<file path="config.mk">
export PLATFORM = asap7
export DESIGN_NAME = spi_target
export DESIGN_NICKNAME = d
export VERILOG_FILES = /design/src/rtl/spi_target.sv
export SDC_FILE = /design/constraint.sdc
export NUM_CORES = 1
export LEC_CHECK = 0
export BUFFER_PORTS_ARGS = -buffer_cell BUFx4_ASAP7_75t_R
export CAP_MARGIN = 20
export CORE_AREA = 1.2 1.2 10 10.2
export CORNER = WC
export CTS_CLUSTER_SIZE = 24
export DETAILED_ROUTE_END_ITERATION = 6
export DIE_AREA = 0 0 11.2 11.4
export PLACE_DENSITY_LB_ADDON = 0.08
export SLEW_MARGIN = 30
export SYNTH_ARGS = -nofsm -noshare
export SYNTH_HDL_FRONTEND = slang
export SYNTH_SLANG_ARGS = --single-unit
</file>
<file path="constraint.sdc">
# times in ps, capacitances in fF
create_clock -name clk -period 540 [get_ports clk]
set_input_delay 108 -clock clk [delete_from_list [all_inputs] [get_ports clk]]
set_output_delay 108 -clock clk [all_outputs]
set_load 3 [all_outputs]
</file>
<file path="src/rtl/spi_target.sv">
// spi_target: SPI target port with one-byte RX/TX buffers, all four CPOL/CPHA
// modes, and an 8-register CPU interface.
module spi_target (
    input  logic       clk,
    input  logic       reset,
    input  logic       spi_clk,
    input  logic       mosi,
    input  logic       cs_n,
    output logic       miso,
    output logic       miso_oe,
    output logic       interrupt,
    input  logic [2:0] reg_addr,
    input  logic [7:0] reg_data_in,
    output logic [7:0] reg_data_out,
    input  logic       reg_read,
    input  logic       reg_write
);
    logic [1:0] sck_sy, mosi_sy, cs_sy, mode;
    logic       sck_d, cs_d, cs_active, load_pend, rx_valid, tx_full, overrun, underrun;
    logic [5:0] ctrl;
    logic [2:0] bit_cnt, int_status;
    logic [6:0] r_in, sh;
    logic [7:0] rx_data, tx_hold, rx_byte, load_val;
    logic       en, sck_edge, lead, sample, shift, cs_fall, cs_rise, start, abort, act;
    logic       rx_done, rx_store, load, wr0, wr1, wr3, rd0;

    assign en       = ctrl[2];
    assign wr0      = reg_write && reg_addr == 3'd0;
    assign wr1      = reg_write && reg_addr == 3'd1;
    assign wr3      = reg_write && reg_addr == 3'd3;
    assign rd0      = reg_read && reg_addr == 3'd0;
    assign sck_edge = sck_sy[1] ^ sck_d;
    // leading edge: SCK moves away from the latched idle level
    assign lead     = sck_edge & (sck_sy[1] ^ mode[1]);
    assign sample   = mode[0] ? sck_edge & ~lead : lead;
    assign shift    = mode[0] ? lead : sck_edge & ~lead;
    assign cs_fall  = cs_d & ~cs_sy[1];
    assign cs_rise  = ~cs_d & cs_sy[1];
    assign start    = cs_fall & en;
    assign abort    = cs_active & (cs_rise | ~en);
    assign act      = cs_active & ~abort;
    assign rx_byte  = {r_in, mosi_sy[1]};
    assign rx_done  = act & sample & (bit_cnt == 3'd7);
    // a same-cycle rx_data read frees the buffer for the incoming byte
    assign rx_store = rx_done & (~rx_valid | rd0);
    assign load     = (start & ~ctrl[0]) | (act & shift & load_pend);
    assign load_val = tx_full ? tx_hold : 8'hFF;
    assign miso_oe  = cs_active & en;
    assign interrupt = |(int_status & ctrl[5:3]);
    assign reg_data_out = reg_addr == 3'd0 ? rx_data :
                          reg_addr == 3'd1 ? {3'b0, overrun, underrun, cs_active, ~tx_full, rx_valid} :
                          reg_addr == 3'd2 ? {2'b0, ctrl} :
                          reg_addr == 3'd3 ? {5'b0, int_status} : 8'h00;

    always_ff @(posedge clk) begin
        if (!reset) begin
            sck_sy     <= 2'b00;
            mosi_sy    <= 2'b00;
            cs_sy      <= 2'b11;
            sck_d      <= 1'b0;
            cs_d       <= 1'b1;
            ctrl       <= 6'd0;
            mode       <= 2'd0;
            cs_active  <= 1'b0;
            load_pend  <= 1'b0;
            bit_cnt    <= 3'd0;
            r_in       <= 7'd0;
            sh         <= 7'h7F;
            miso       <= 1'b1;
            rx_data    <= 8'd0;
            rx_valid   <= 1'b0;
            tx_hold    <= 8'd0;
            tx_full    <= 1'b0;
            overrun    <= 1'b0;
            underrun   <= 1'b0;
            int_status <= 3'd0;
        end else begin
            sck_sy     <= {sck_sy[0], spi_clk};
            mosi_sy    <= {mosi_sy[0], mosi};
            cs_sy      <= {cs_sy[0], cs_n};
            sck_d      <= sck_sy[1];
            cs_d       <= cs_sy[1];
            if (reg_write && reg_addr == 3'd2) ctrl <= reg_data_in[5:0];
            if (wr0) tx_hold <= reg_data_in;
            if (rx_store) rx_data <= rx_byte;
            tx_full    <= wr0 | (tx_full & ~load);
            rx_valid   <= rx_store | (rx_valid & ~rd0);
            overrun    <= (rx_done & ~rx_store) | (overrun & ~(wr1 & reg_data_in[4]));
            underrun   <= (load & ~tx_full) | (underrun & ~(wr1 & reg_data_in[3]));
            int_status <= {abort & cs_rise, load & tx_full, rx_store} | (int_status & ~(wr3 ? reg_data_in[2:0] : 3'b0));
            if (abort) begin
                cs_active <= 1'b0;
                bit_cnt   <= 3'd0;
                miso      <= 1'b1;
            end else begin
                if (start) begin
                    cs_active <= 1'b1;
                    bit_cnt   <= 3'd0;
                    mode      <= ctrl[1:0];
                    load_pend <= ctrl[0];
                end
                if (load) begin
                    sh   <= load_val[6:0];
                    miso <= load_val[7];
                end else if (act & shift) begin
                    sh   <= {sh[5:0], 1'b1};
                    miso <= sh[6];
                end
                if (act & sample) begin
                    r_in    <= rx_byte[6:0];
                    bit_cnt <= bit_cnt + 3'd1;
                end
                if (rx_done) load_pend <= 1'b1;
                else if (load) load_pend <= 1'b0;
            end
        end
    end
endmodule

</file>
### Yosys cells after proc, flatten, opt, wreduce, memory -nomap -nowiden

Cells that the tools add are included.

* flip-flop bits (word level): 59
* input bits: 18
* output and inout bits: 11
* word-level logic and storage cells: 108

* add/subtract/negate cells: 1
* equality and inequality tests: 4
* multiplexer cells: 17
* bitwise gates (word level): 51
* reduce and logical (&&, ||, !) cells: 15

Operator list (number)
* $and A1 B1 Y1: 24
* $mux W8: 2
* $mux W7: 2
* $not A1 Y1: 14
* $mux W3: 4
* $mux W6: 2
* $reduce_and A2 Y1: 4
* $mux W1: 7
* $or A1 B1 Y1: 7
* $and A3 B3 Y3: 2
* $eq A3 B2 Y1 const B: 2
* $logic_and A1 B1 Y1: 5
* $reduce_bool A2 Y1: 2
* $add A3 B1 Y3 const B: 1
* $eq A3 B1 Y1 const B: 1
* $eq A3 B3 Y1 const B: 1
* $logic_not A3 Y1: 1
* $not A3 Y3: 1
* $or A3 B3 Y3: 1
* $reduce_bool A3 Y1: 1
* $reduce_or A3 Y1: 1
* $reduce_or A2 Y1: 1
* $xor A1 B1 Y1: 2

### Longest topological paths before layout

Gate-level depths: netlist of the first run.

* depth in word-level cells: 12
* gate-level depth with buffers: 9
* depth with buffers taken out: 6

### Worst setup path after synthesis of the first run

Ideal clock, no wire load.

* path kind: input to register
* start: in reg_addr[0]
* end: reg rx_data[6]
* setup time: 26.8 ps
* data arrival time: 396.1 ps
* required time: 513.2 ps
* slack: 117.1 ps
* stages: 9
* path buffers: 4
* cells stage by stage: BUFx6f > NOR3x2 > AO21x1 > OA211x2 > BUFx6f > BUFx12f > NAND2x1 > OA211x2 > BUFx6f

* longest elaborated chain between the ends: 4

Ends and longest elaborated chain
* start, declared: RTL line 12 `input logic [2:0] reg_addr,`
* $logic_not A3 Y1: RTL line 31 `assign rd0 = reg_read && reg_addr == 3'd0;`
* $logic_and A1 B1 Y1: RTL line 31
* $or A1 B1 Y1: RTL line 45 `assign rx_store = rx_done & (~rx_valid | rd0);`
* $and A1 B1 Y1: RTL line 45
* end signal, assigned: RTL line 85 `if (rx_store) rx_data <= rx_byte;`
* end, declared: RTL line 23 `logic [7:0] rx_data, tx_hold, rx_byte, load_val;`

No other way between the ends.
A chain may end at the register's enable or synchronous reset.

### Worst setup path after layout of the first run

* start: reg ctrl[2]
* end: out reg_data_out[2]

* longest elaborated chain between the ends: 3

Ends and longest elaborated chain
* start, declared: RTL line 20 `logic [5:0] ctrl;`
* start signal, assigned: RTL line 83 `if (reg_write && reg_addr == 3'd2) ctrl <= reg_data_in[5:0];`
* $mux W6: RTL line 52 `reg_addr == 3'd2 ? {2'b0, ctrl} :`
* $mux W6: RTL line 51 `reg_addr == 3'd1 ? {3'b0, overrun, underrun, cs_active, ~tx_full, rx_valid} :`
* $mux W8: RTL line 50 `assign reg_data_out = reg_addr == 3'd0 ? rx_data :`
* end, declared: RTL line 14 `output logic [7:0] reg_data_out,`

No other way between the ends.

==> impl_results.md, run 1 <==
- Crit path max fanout: 6
- Tightest Pin Transition: 191 ps
- Crit end category: output pin
- Setup WS pre-CTS: 91.8 ps
- Worst hold path endpoint: mosi_sy[0]$_SDFF_PN0_
- Worst EP required: roughly 430 ps
- PwrDens: 4450 nW/µm²
- Skew-Pair Late Insertion Delay: 94 ps
- Cell total after placement: around 390
- Critical Path AT: 371 ps
- Die height: 11.4 µm
- Ant diodes: 0
- Synth cell count leaders: DFFHQNx1 (59), NAND2x1 (48), BUFx2 (39)
- Library cells used by synthesis: 29
- Top Metal Used: M5
- Final HPWL DP: between 500 and 600 µm
- CTS tree: built
- Synth area leaders: DFFHQNx1 (38%), NAND2x1 (9.4%), OA211x2 (9.1%)
- Hold depth: 2
- WL M2: 332 µm
- Total power: roughly 210 µW
- First-pass GRT wire length: ~1200 µm
- Syn Nets: 367
- I/O Buffers: 28
- Max Clock Freq: 2090 MHz
- CTS buffer count: 9
- Max H-tree Level: 3
- Vias in the first global route: between 2k and 3k
- Worst reg2reg path depth: 5
- DIE AREA: 128 µm²
- Worst setup margin: around 60 ps
- Leakage: 0.624 µW
- R2r setup slk: 103 ps
- Final hold violation count: 0
- Clock Tree Buf Depth: 2
- Starting density of the core: 0.592
- Final ANT Viol Nets: 0
- Share of layout cells above drive strength 1: 0.333
- Post_cts resized: 0
- Yosys warnings: 1
- M3 WL: 318 µm
- GP Congestion: 0.527
- Clock skew: 8.37 ps
- Top_reg_cell synth: DFFHQNx1
- Crit path kind: register to output pin
- Clk slew on worst S/H paths: 48 ps
- Final setup viols: 0
- Tcrit/Tclk final: 0.888
- Sink Count: 59
- Crit Reg-Reg Endpoint: miso$_SDFFE_PP1P_
- Largest net degree at the start of global routing: 48
- Peak VDD IR: approximately 1.5 mV
- #FFs+latches synth: a little under 60
- Most common cell in the netlist: DFFHQNx1
- Unrepaired setup endpoints after global routing: false
- Total wire length: 724 µm
- TNS Setup: 0 ps
- Via count: about 2.8k
- Gate Count Post-Synth: 349
- Area grow syn2layout: 4.92%
- Sequential share of the synthesized area: 0.384
- Worst hold slack: 48.7 ps
- Clock root cell: BUFx2
- Post-CTS Setup Bufs: 0
- Via-to-Cell Ratio: 6.77
- DR pass1 iterations: 4
- RR Startpoint: cs_sy[1]$_SDFF_PN1_
- Hold_sp: mosi
- Min-Delay Path Class: primary input to register
- Nature of the critical path startpoint: register
- Final cell count without fillers: 409
- Core Area: 75.6 µm²
- WL M4: 51 µm
- Average size of a mapped cell: 0.128 µm²
- Status: finished, final reports clean
- Final Critical Period: 479 ps
- Hold Buf Count CTS: 0
- I/O pins: 29
- Async S/R FF share, synth: 0
- Final Net Count: 358
- Max cap viols: 0
- Worst rel slew slack: 0.404
- Initial drt markers: 97
- Synth Cell Area: 44.8 µm²
- Die W: 11.2 µm
- GRT Residual Overflow: 0
- Fin. max-slew vios: 0
- Synth top area share: 0.384
- # DRC: 0
- Drt wl/cell: 1.77 µm
- Overall routing resource usage: 0.0724
- Synth area leader: DFFHQNx1
- Std cell rows: 32
==> worst max-delay path by stage <==
stage,startpoint,end,slack [ps],depth (start not counted)
after floorplan,reg_addr[0],rx_data[6]$_SDFFE_PN0P_,117,9
after global placement,reg_addr[1],reg_data_out[3],97,6
after detailed placement,reg_addr[1],reg_data_out[4],92,6
after CTS,ctrl[2]$_SDFFE_PN0P_,reg_data_out[2],60,4
after global routing,ctrl[2]$_SDFFE_PN0P_,reg_data_out[2],43,4
final,ctrl[2]$_SDFFE_PN0P_,reg_data_out[2],61,4
==> power by group <==
part           switching (µW)  total, µW  internal, µW  leakage [µW]
logic                    7.93       15.9          7.54         0.429
registers                1.51        105           103         0.159
clock network            38.1       88.5          50.3        0.0350
total                    47.6        209           161         0.624
==> sequential cells by signal (all words and copies together), names as in the netlist, 3 cells and up <==
| signal | cells |
|---|---|
| rx_data | 8 |
| ctrl | 6 |
| r_in | 7 |
| tx_hold | 8 |
| sh | 7 |
| int_status | 3 |
| bit_cnt | 3 |
==> logic make-up after synthesis <==
kind of cell,share of synthesized area
AOI/OAI and AO/OA,0.240
xor gates and xnor gates,0.00782
buffers and inverters,0.141
DFF,0.384
and+or+nand+nor,0.226
==> critical path, cell delays in order, from the launching register on <==
cell      delay, ps
DFFHQNx1        119
NAND2x1          22
OA211x2          54
OA21x2           38
BUFx4            43
==> layout by cell type, fill, tap and decap left out, drive strengths merged, types with 2 or more instances in the layout <==
cell / instances
AOI211: 3
NAND3: 5
OA21: 10
OAI22: 2
AND2: 16
OR4: 2
AO221: 6
NAND2: 48
AOI21: 11
OA211: 35
OR2: 2
AO21: 17
OR3: 12
AO32: 2
AND3: 17
DFFHQN: 59
BUF: 46
INV: 37
NOR2: 6
OAI21: 3
==> cell type report <==
cell class | count | area, µm²
inverters | 36 | 1.60
repair buffers | 31 | 3.08
well taps | 64 | 1.87
multi-input cells | 203 | 21.2
clock inverters | 1 | 0.0729
clock buffers | 15 | 1.90
flip-flops and latches | 59 | 17.2
fillers | 429 | 28.6
==> routing by layer <==
| layer | vias to the layer above | global-route usage |
|---|---|---|
| M1 | 1134 | - |
| M2 | 1510 | 0.183 |
| M3 | 109 | 0.121 |
| M4 | 17 | 0.0284 |
| M5 | 0 | 0.0256 |
| M6 | 0 | 0 |
| M7 | - | 0 |
==> per-stage QoR <==
step,utilization,instance area [µm²]
global placement,0.595,45.0
CTS,0.621,47.0
detailed placement,0.595,45.0
floorplan,-,44.8
global route,0.621,47.0
finish,0.621,47.0
Power figures use the tool's default switching activity.
==> run 2, diff against run 1 <==
--- a/config.mk
+++ b/config.mk
@@ -7,11 +7,11 @@
 export LEC_CHECK = 0
 export BUFFER_PORTS_ARGS = -buffer_cell BUFx4_ASAP7_75t_R
 export CAP_MARGIN = 20
-export CORE_AREA = 1.2 1.2 10 10.2
+export CORE_AREA = 1.2 1.2 9.7 9.9
 export CORNER = WC
 export CTS_CLUSTER_SIZE = 24
 export DETAILED_ROUTE_END_ITERATION = 6
-export DIE_AREA = 0 0 11.2 11.4
+export DIE_AREA = 0 0 10.9 11.1
 export PLACE_DENSITY_LB_ADDON = 0.08
 export SLEW_MARGIN = 30
 export SYNTH_ARGS = -nofsm -noshare
==> constraint.sdc (replaced) <==
# times in ps, capacitances in fF
create_clock -name clk -period 555 [get_ports clk]
set_input_delay 111 -clock clk [delete_from_list [all_inputs] [get_ports clk]]
set_output_delay 111 -clock clk [all_outputs]
set_load 3 [all_outputs]
==> impl_results.md, run 2 (synthesized netlist as in run 1, its figures left out) <==
- Vias in the first global route: 2,492
- CTS tree: built
- Hold Buf Count CTS: 0
- Die height: 11.1 µm
- Worst rel slew slack: 0.414
- Nature of the critical path startpoint: register
- Overall routing resource usage: 0.0753
- Worst hold path endpoint: sck_sy[0]$_SDFF_PN0_
- # DRC: 0
- Worst reg2reg path depth: 8
- Setup WS pre-CTS: 102 ps
- I/O pins: 29
- Tightest Pin Transition: 187 ps
- Core Area: 70.5 µm²
- Final ANT Viol Nets: 0
- Register area: 17.2 µm²
- Max Clock Freq: 2100 MHz
- Largest registers: rx_data: 8 flops, tx_hold: 8 flops
- WL M2: 314 µm
- Tcrit/Tclk final: 0.858
- TNS Setup: 0 ps
- Clock skew: 8.91 ps
- Final setup viols: 0
- DR pass1 iterations: 4
- Fin. max-slew vios: 0
- Sink Count: 59
- GP Congestion: roughly 0.55
- Unrepaired setup endpoints after global routing: false
- Share of layout cells above drive strength 1: 0.331
- Min-Delay Path Class: primary input to register
- Clock root cell: BUFx2
- Worst EP required: 444 ps
- Area grow syn2layout: 3.58%
- Post_cts resized: 0
- Starting density of the core: 0.635
- Via-to-Cell Ratio: roughly 7.0
- Grt M4 use: 0.0258
- Final hold violation count: 0
- Post-CTS Setup Bufs: 0
- Status: finished, final reports clean
- Max cap viols: 0
- M2 Use GR: 0.182
- Drt wl/cell: 1.79 µm
- Clk slew on worst S/H paths: approximately 48 ps
- Most frequent cells in the layout: DFFHQNx1 (59), NAND2x1 (48), OA211x2 (35), INVx1 (34), BUFx4 (28)
- R2r setup slk: 115 ps
- WL M4: ~56 µm
- Skew-Pair Late Insertion Delay: 94 ps
- Crit end category: output pin
- CTS buffer count: 9
- Worst hold slack: roughly 53 ps
- M3 GRT Util: 0.134
- Final Net Count: 359
- GRT Residual Overflow: 0
- I/O Buffers: 28
- RR Startpoint: ctrl[2]$_SDFFE_PN0P_
- PwrDens: 3880 nW/µm²
- Ant diodes: 0
- DIE AREA: 121 µm²
- Std cell rows: 31
- Multi-input gate area: 21.2 µm²
- Clock Tree Buf Depth: 2
- M3 WL: 333 µm
- Crit path kind: register to output pin
- Worst setup margin: 78.8 ps
- Final Critical Period: 476 ps
- Crit Reg-Reg Endpoint: r_in[5]$_SDFFE_PN0P_
- Crit path max fanout: 3
- Max H-tree Level: 3
- Peak VDD IR: 0.966 mV
- Fillers: roughly 370
- Final HPWL DP: 524 µm
- Total power: 180 µW
- Commonest non-fill, non-tap cell in the layout: DFFHQNx1
- Leakage: 0.613 µW
- Largest net degree at the start of global routing: 48
- Critical Path AT: 365 ps
- Initial drt markers: 193
- Busiest grt layer: M2
- Hold_sp: spi_clk
- First-pass GRT wire length: 1180 µm
- Die W: approximately 11 µm
- Hold depth: 2
- Via count: about 2.8k
- Total wire length: ~730 µm
==> run 2: changes by cell type in the layout (fill, tap and decap cells not counted), sizes merged <==
cell  before  now
BUF       46   45
==> run 2: layer usage <==
layer  share of wire  up-vias
M7                 0        -
M6                 0        0
M5             0.029        0
M4             0.077       22
M3              0.46      144
M2              0.43     1534
M1                 -     1134
==> run 2: critical path, stage by stage (launching register included) <==
cell	delay [ps]
DFFHQNx1	101
AND2x2	43
AO21x1	35
OAI22x1	20
AND2x2	34
BUFx4	37
==> run 2: worst max-delay path by stage <==
stage,start,to,slack (ps),cells past startpoint
final,ctrl[3]$_SDFFE_PN0P_,reg_data_out[3],79,5
after detailed placement,reg_addr[1],reg_data_out[3],102,6
after global placement,reg_addr[1],reg_data_out[3],106,6
after global routing,cs_active$_SDFFE_PP0P_,reg_data_out[2],60,4
after floorplan,reg_addr[0],rx_data[6]$_SDFFE_PN0P_,129,9
after CTS,ctrl[3]$_SDFFE_PN0P_,reg_data_out[3],77,5
==> run 2: layout make-up <==
class,count,area share
Clock buffer,13,0.0270
Clock inverter,1,0.00157
Inverter,36,0.0346
Multi-Input combinational cell,203,0.458
Sequential cell,59,0.371
Tap cell,62,0.0390
Timing Repair Buffer,32,0.0686
==> run 2: stage by stage <==
stage / instance area (µm²) / utilization / instances
global placement: 44.9 / 0.636 / 390
global route: 46.4 / 0.658 / 406
floorplan: 44.8 / - / 349
CTS: 46.4 / 0.658 / 406
detailed placement: 45.0 / 0.639 / 392
finish: 46.4 / 0.658 / 406
==> run 2: power breakdown <==
part	internal (µW)	total (µW)	leakage, µW	switching, µW
clock	28.9	62.7	0.0209	33.8
combinational	7.33	15.5	0.432	7.69
sequential	100	102	0.159	1.45
==> run 3, diff against run 2 <==
--- a/config.mk
+++ b/config.mk
@@ -12,8 +12,8 @@
 export CTS_CLUSTER_SIZE = 24
 export DETAILED_ROUTE_END_ITERATION = 6
 export DIE_AREA = 0 0 10.9 11.1
+export MAX_ROUTING_LAYER = M5
 export PLACE_DENSITY_LB_ADDON = 0.08
-export SLEW_MARGIN = 30
 export SYNTH_ARGS = -nofsm -noshare
 export SYNTH_HDL_FRONTEND = slang
 export SYNTH_SLANG_ARGS = --single-unit
==> impl_results.md, run 3 (synthesized netlist as in run 1, its figures left out) <==
- Critical Path AT: 366 ps
- Std cell rows: 31
- Drt wl/cell: 1.80 µm
- I/O Buffers: 28
- First-pass GRT wire length: 1190 µm
- PwrDens: 4320 nW/µm²
- Fillers: 374
- Initial drt markers: approximately 140
- Fin. max-slew vios: 0
- Unrepaired setup endpoints after global routing: false
- Cell total after placement: about 400
- GRT Residual Overflow: 0
- Core Area: 70.5 µm²
- Status: finished, final reports clean
- Final Critical Period: 477 ps
- Area grow syn2layout: 4.62%
- Final setup viols: 0
- Total power: 202 µW
- Worst rel slew slack: 0.207
- Tcrit/Tclk final: 0.860
- Leakage: 0.622 µW
- Commonest non-fill, non-tap cell in the layout: DFFHQNx1
- Crit path kind: register to output pin
- Max H-tree Level: 3
- Ant diodes: 0
- CTS tree: built
- Sink Count: 59
- Placed cell area: about 45 µm²
- DR pass1 iterations: 4
- CTS buffer count: 9
- Hold Buf Count CTS: 0
- Max Clock Freq: 2100 MHz
- Overall routing resource usage: 0.0990
- WL M2: 309 µm
- Clock root cell: BUFx2
- Crit path max fanout: 3
- Via-to-Cell Ratio: 6.93
- Total wire length: 729 µm
- Worst EP required: 444 ps
- Final cell count without fillers: around 400
- Nature of the critical path startpoint: register
- Clk slew on worst S/H paths: 51 ps
- Max cap viols: 0
- Largest registers: rx_data: 8 flops, tx_hold: 8 flops
- Share of layout cells above drive strength 1: 0.331
- Largest net degree at the start of global routing: 48
- GP Congestion: 0.609
- Min-Delay Path Class: primary input to register
- I/O pins: 29
- Clock skew: around 9.0 ps
- # DRC: 0
- Final Net Count: approximately 360
- Register area: 17.2 µm²
- Fin area: ~47 µm²
- DIE AREA: 121 µm²
- Most frequent cells in the layout: DFFHQNx1 (59), NAND2x1 (48), OA211x2 (35), INVx1 (34), BUFx4 (28)
- Peak VDD IR: 1.62 mV
- TNS Setup: 0 ps
- Final hold violation count: 0
- M3 WL: 339 µm
- WL M4: between 50 and 60 µm
- Post_cts resized: 0
- Tightest Pin Transition: 254 ps
- Starting density of the core: 0.635
- Die W: 10.9 µm
- Post-CTS Setup Bufs: 0
- Vias in the first global route: between 2k and 3k
- Multi-input gate area: 21.2 µm²
- Skew-Pair Late Insertion Delay: roughly 94 ps
- Die height: 11.1 µm
- Via count: ~2.8k
- Crit end category: output pin
- Clock Tree Buf Depth: 2
- Final HPWL DP: 520 µm
- Final ANT Viol Nets: 0
## run 3: changes by cell type in the layout (fill, tap and decap cells not counted)
cell and delta:
BUFx10 +1, BUFx3 -2, BUFx24 +1
## run 3: critical path, cell delays in order, from the launching register on
cell and delay (ps):
DFFHQNx1 102, AND2x2 43, AO21x1 35, OAI22x1 20, AND2x2 33, BUFx4 37
## run 3: metal layers
| metal | vias to the layer above | GRT usage | part of all wire |
|---|---|---|---|
| M1 | 1132 | - | - |
| M2 | 1521 | 0.180 | 0.42 |
| M3 | 137 | 0.140 | 0.47 |
| M4 | 22 | 0.0222 | 0.077 |
| M5 | 0 | 0.0296 | 0.032 |
| M6 | 0 | - | 0 |
| M7 | - | - | 0 |
## run 3: where the power goes
| part | switching, µW | internal, µW |
|---|---|---|
| sequential | 1.46 | 100 |
| combinational | 7.69 | 7.33 |
| clock | 36.1 | 48.9 |
| total | 45.3 | 157 |
## run 3: stage by stage
stage | hold slack, ps | utilization | setup slack, ps
final | 51.2 | 0.664 | 77.8
after CTS | 49.6 | 0.664 | 75.5
after floorplan | 67.4 | - | 129
after global placement | 68.0 | 0.636 | 106
after detailed placement | 68.4 | 0.636 | 102
after global routing | 42.5 | 0.664 | 62.2
## run 3: final timing paths
kind	start	endpoint	slack [ps]	cells after the start
setup / recovery	ctrl[3]$_SDFFE_PN0P_	reg_data_out[3]	78	5
hold / removal	spi_clk	sck_sy[0]$_SDFF_PN0_	51	2
setup reg to reg	mode[1]$_SDFFE_PN0P_	bit_cnt[0]$_SDFFE_PP0P_	108	5
hold reg to reg	cs_sy[0]$_SDFF_PN1_	cs_sy[1]$_SDFF_PN1_	59	1
## run 3: layout make-up
type	count	area share
clock buffers	15	0.0405
repair buffers	30	0.0641
multi-input cells	203	0.454
inverters	36	0.0342
flip-flops and latches	59	0.367
well taps	62	0.0386
clock inverters	1	0.00156
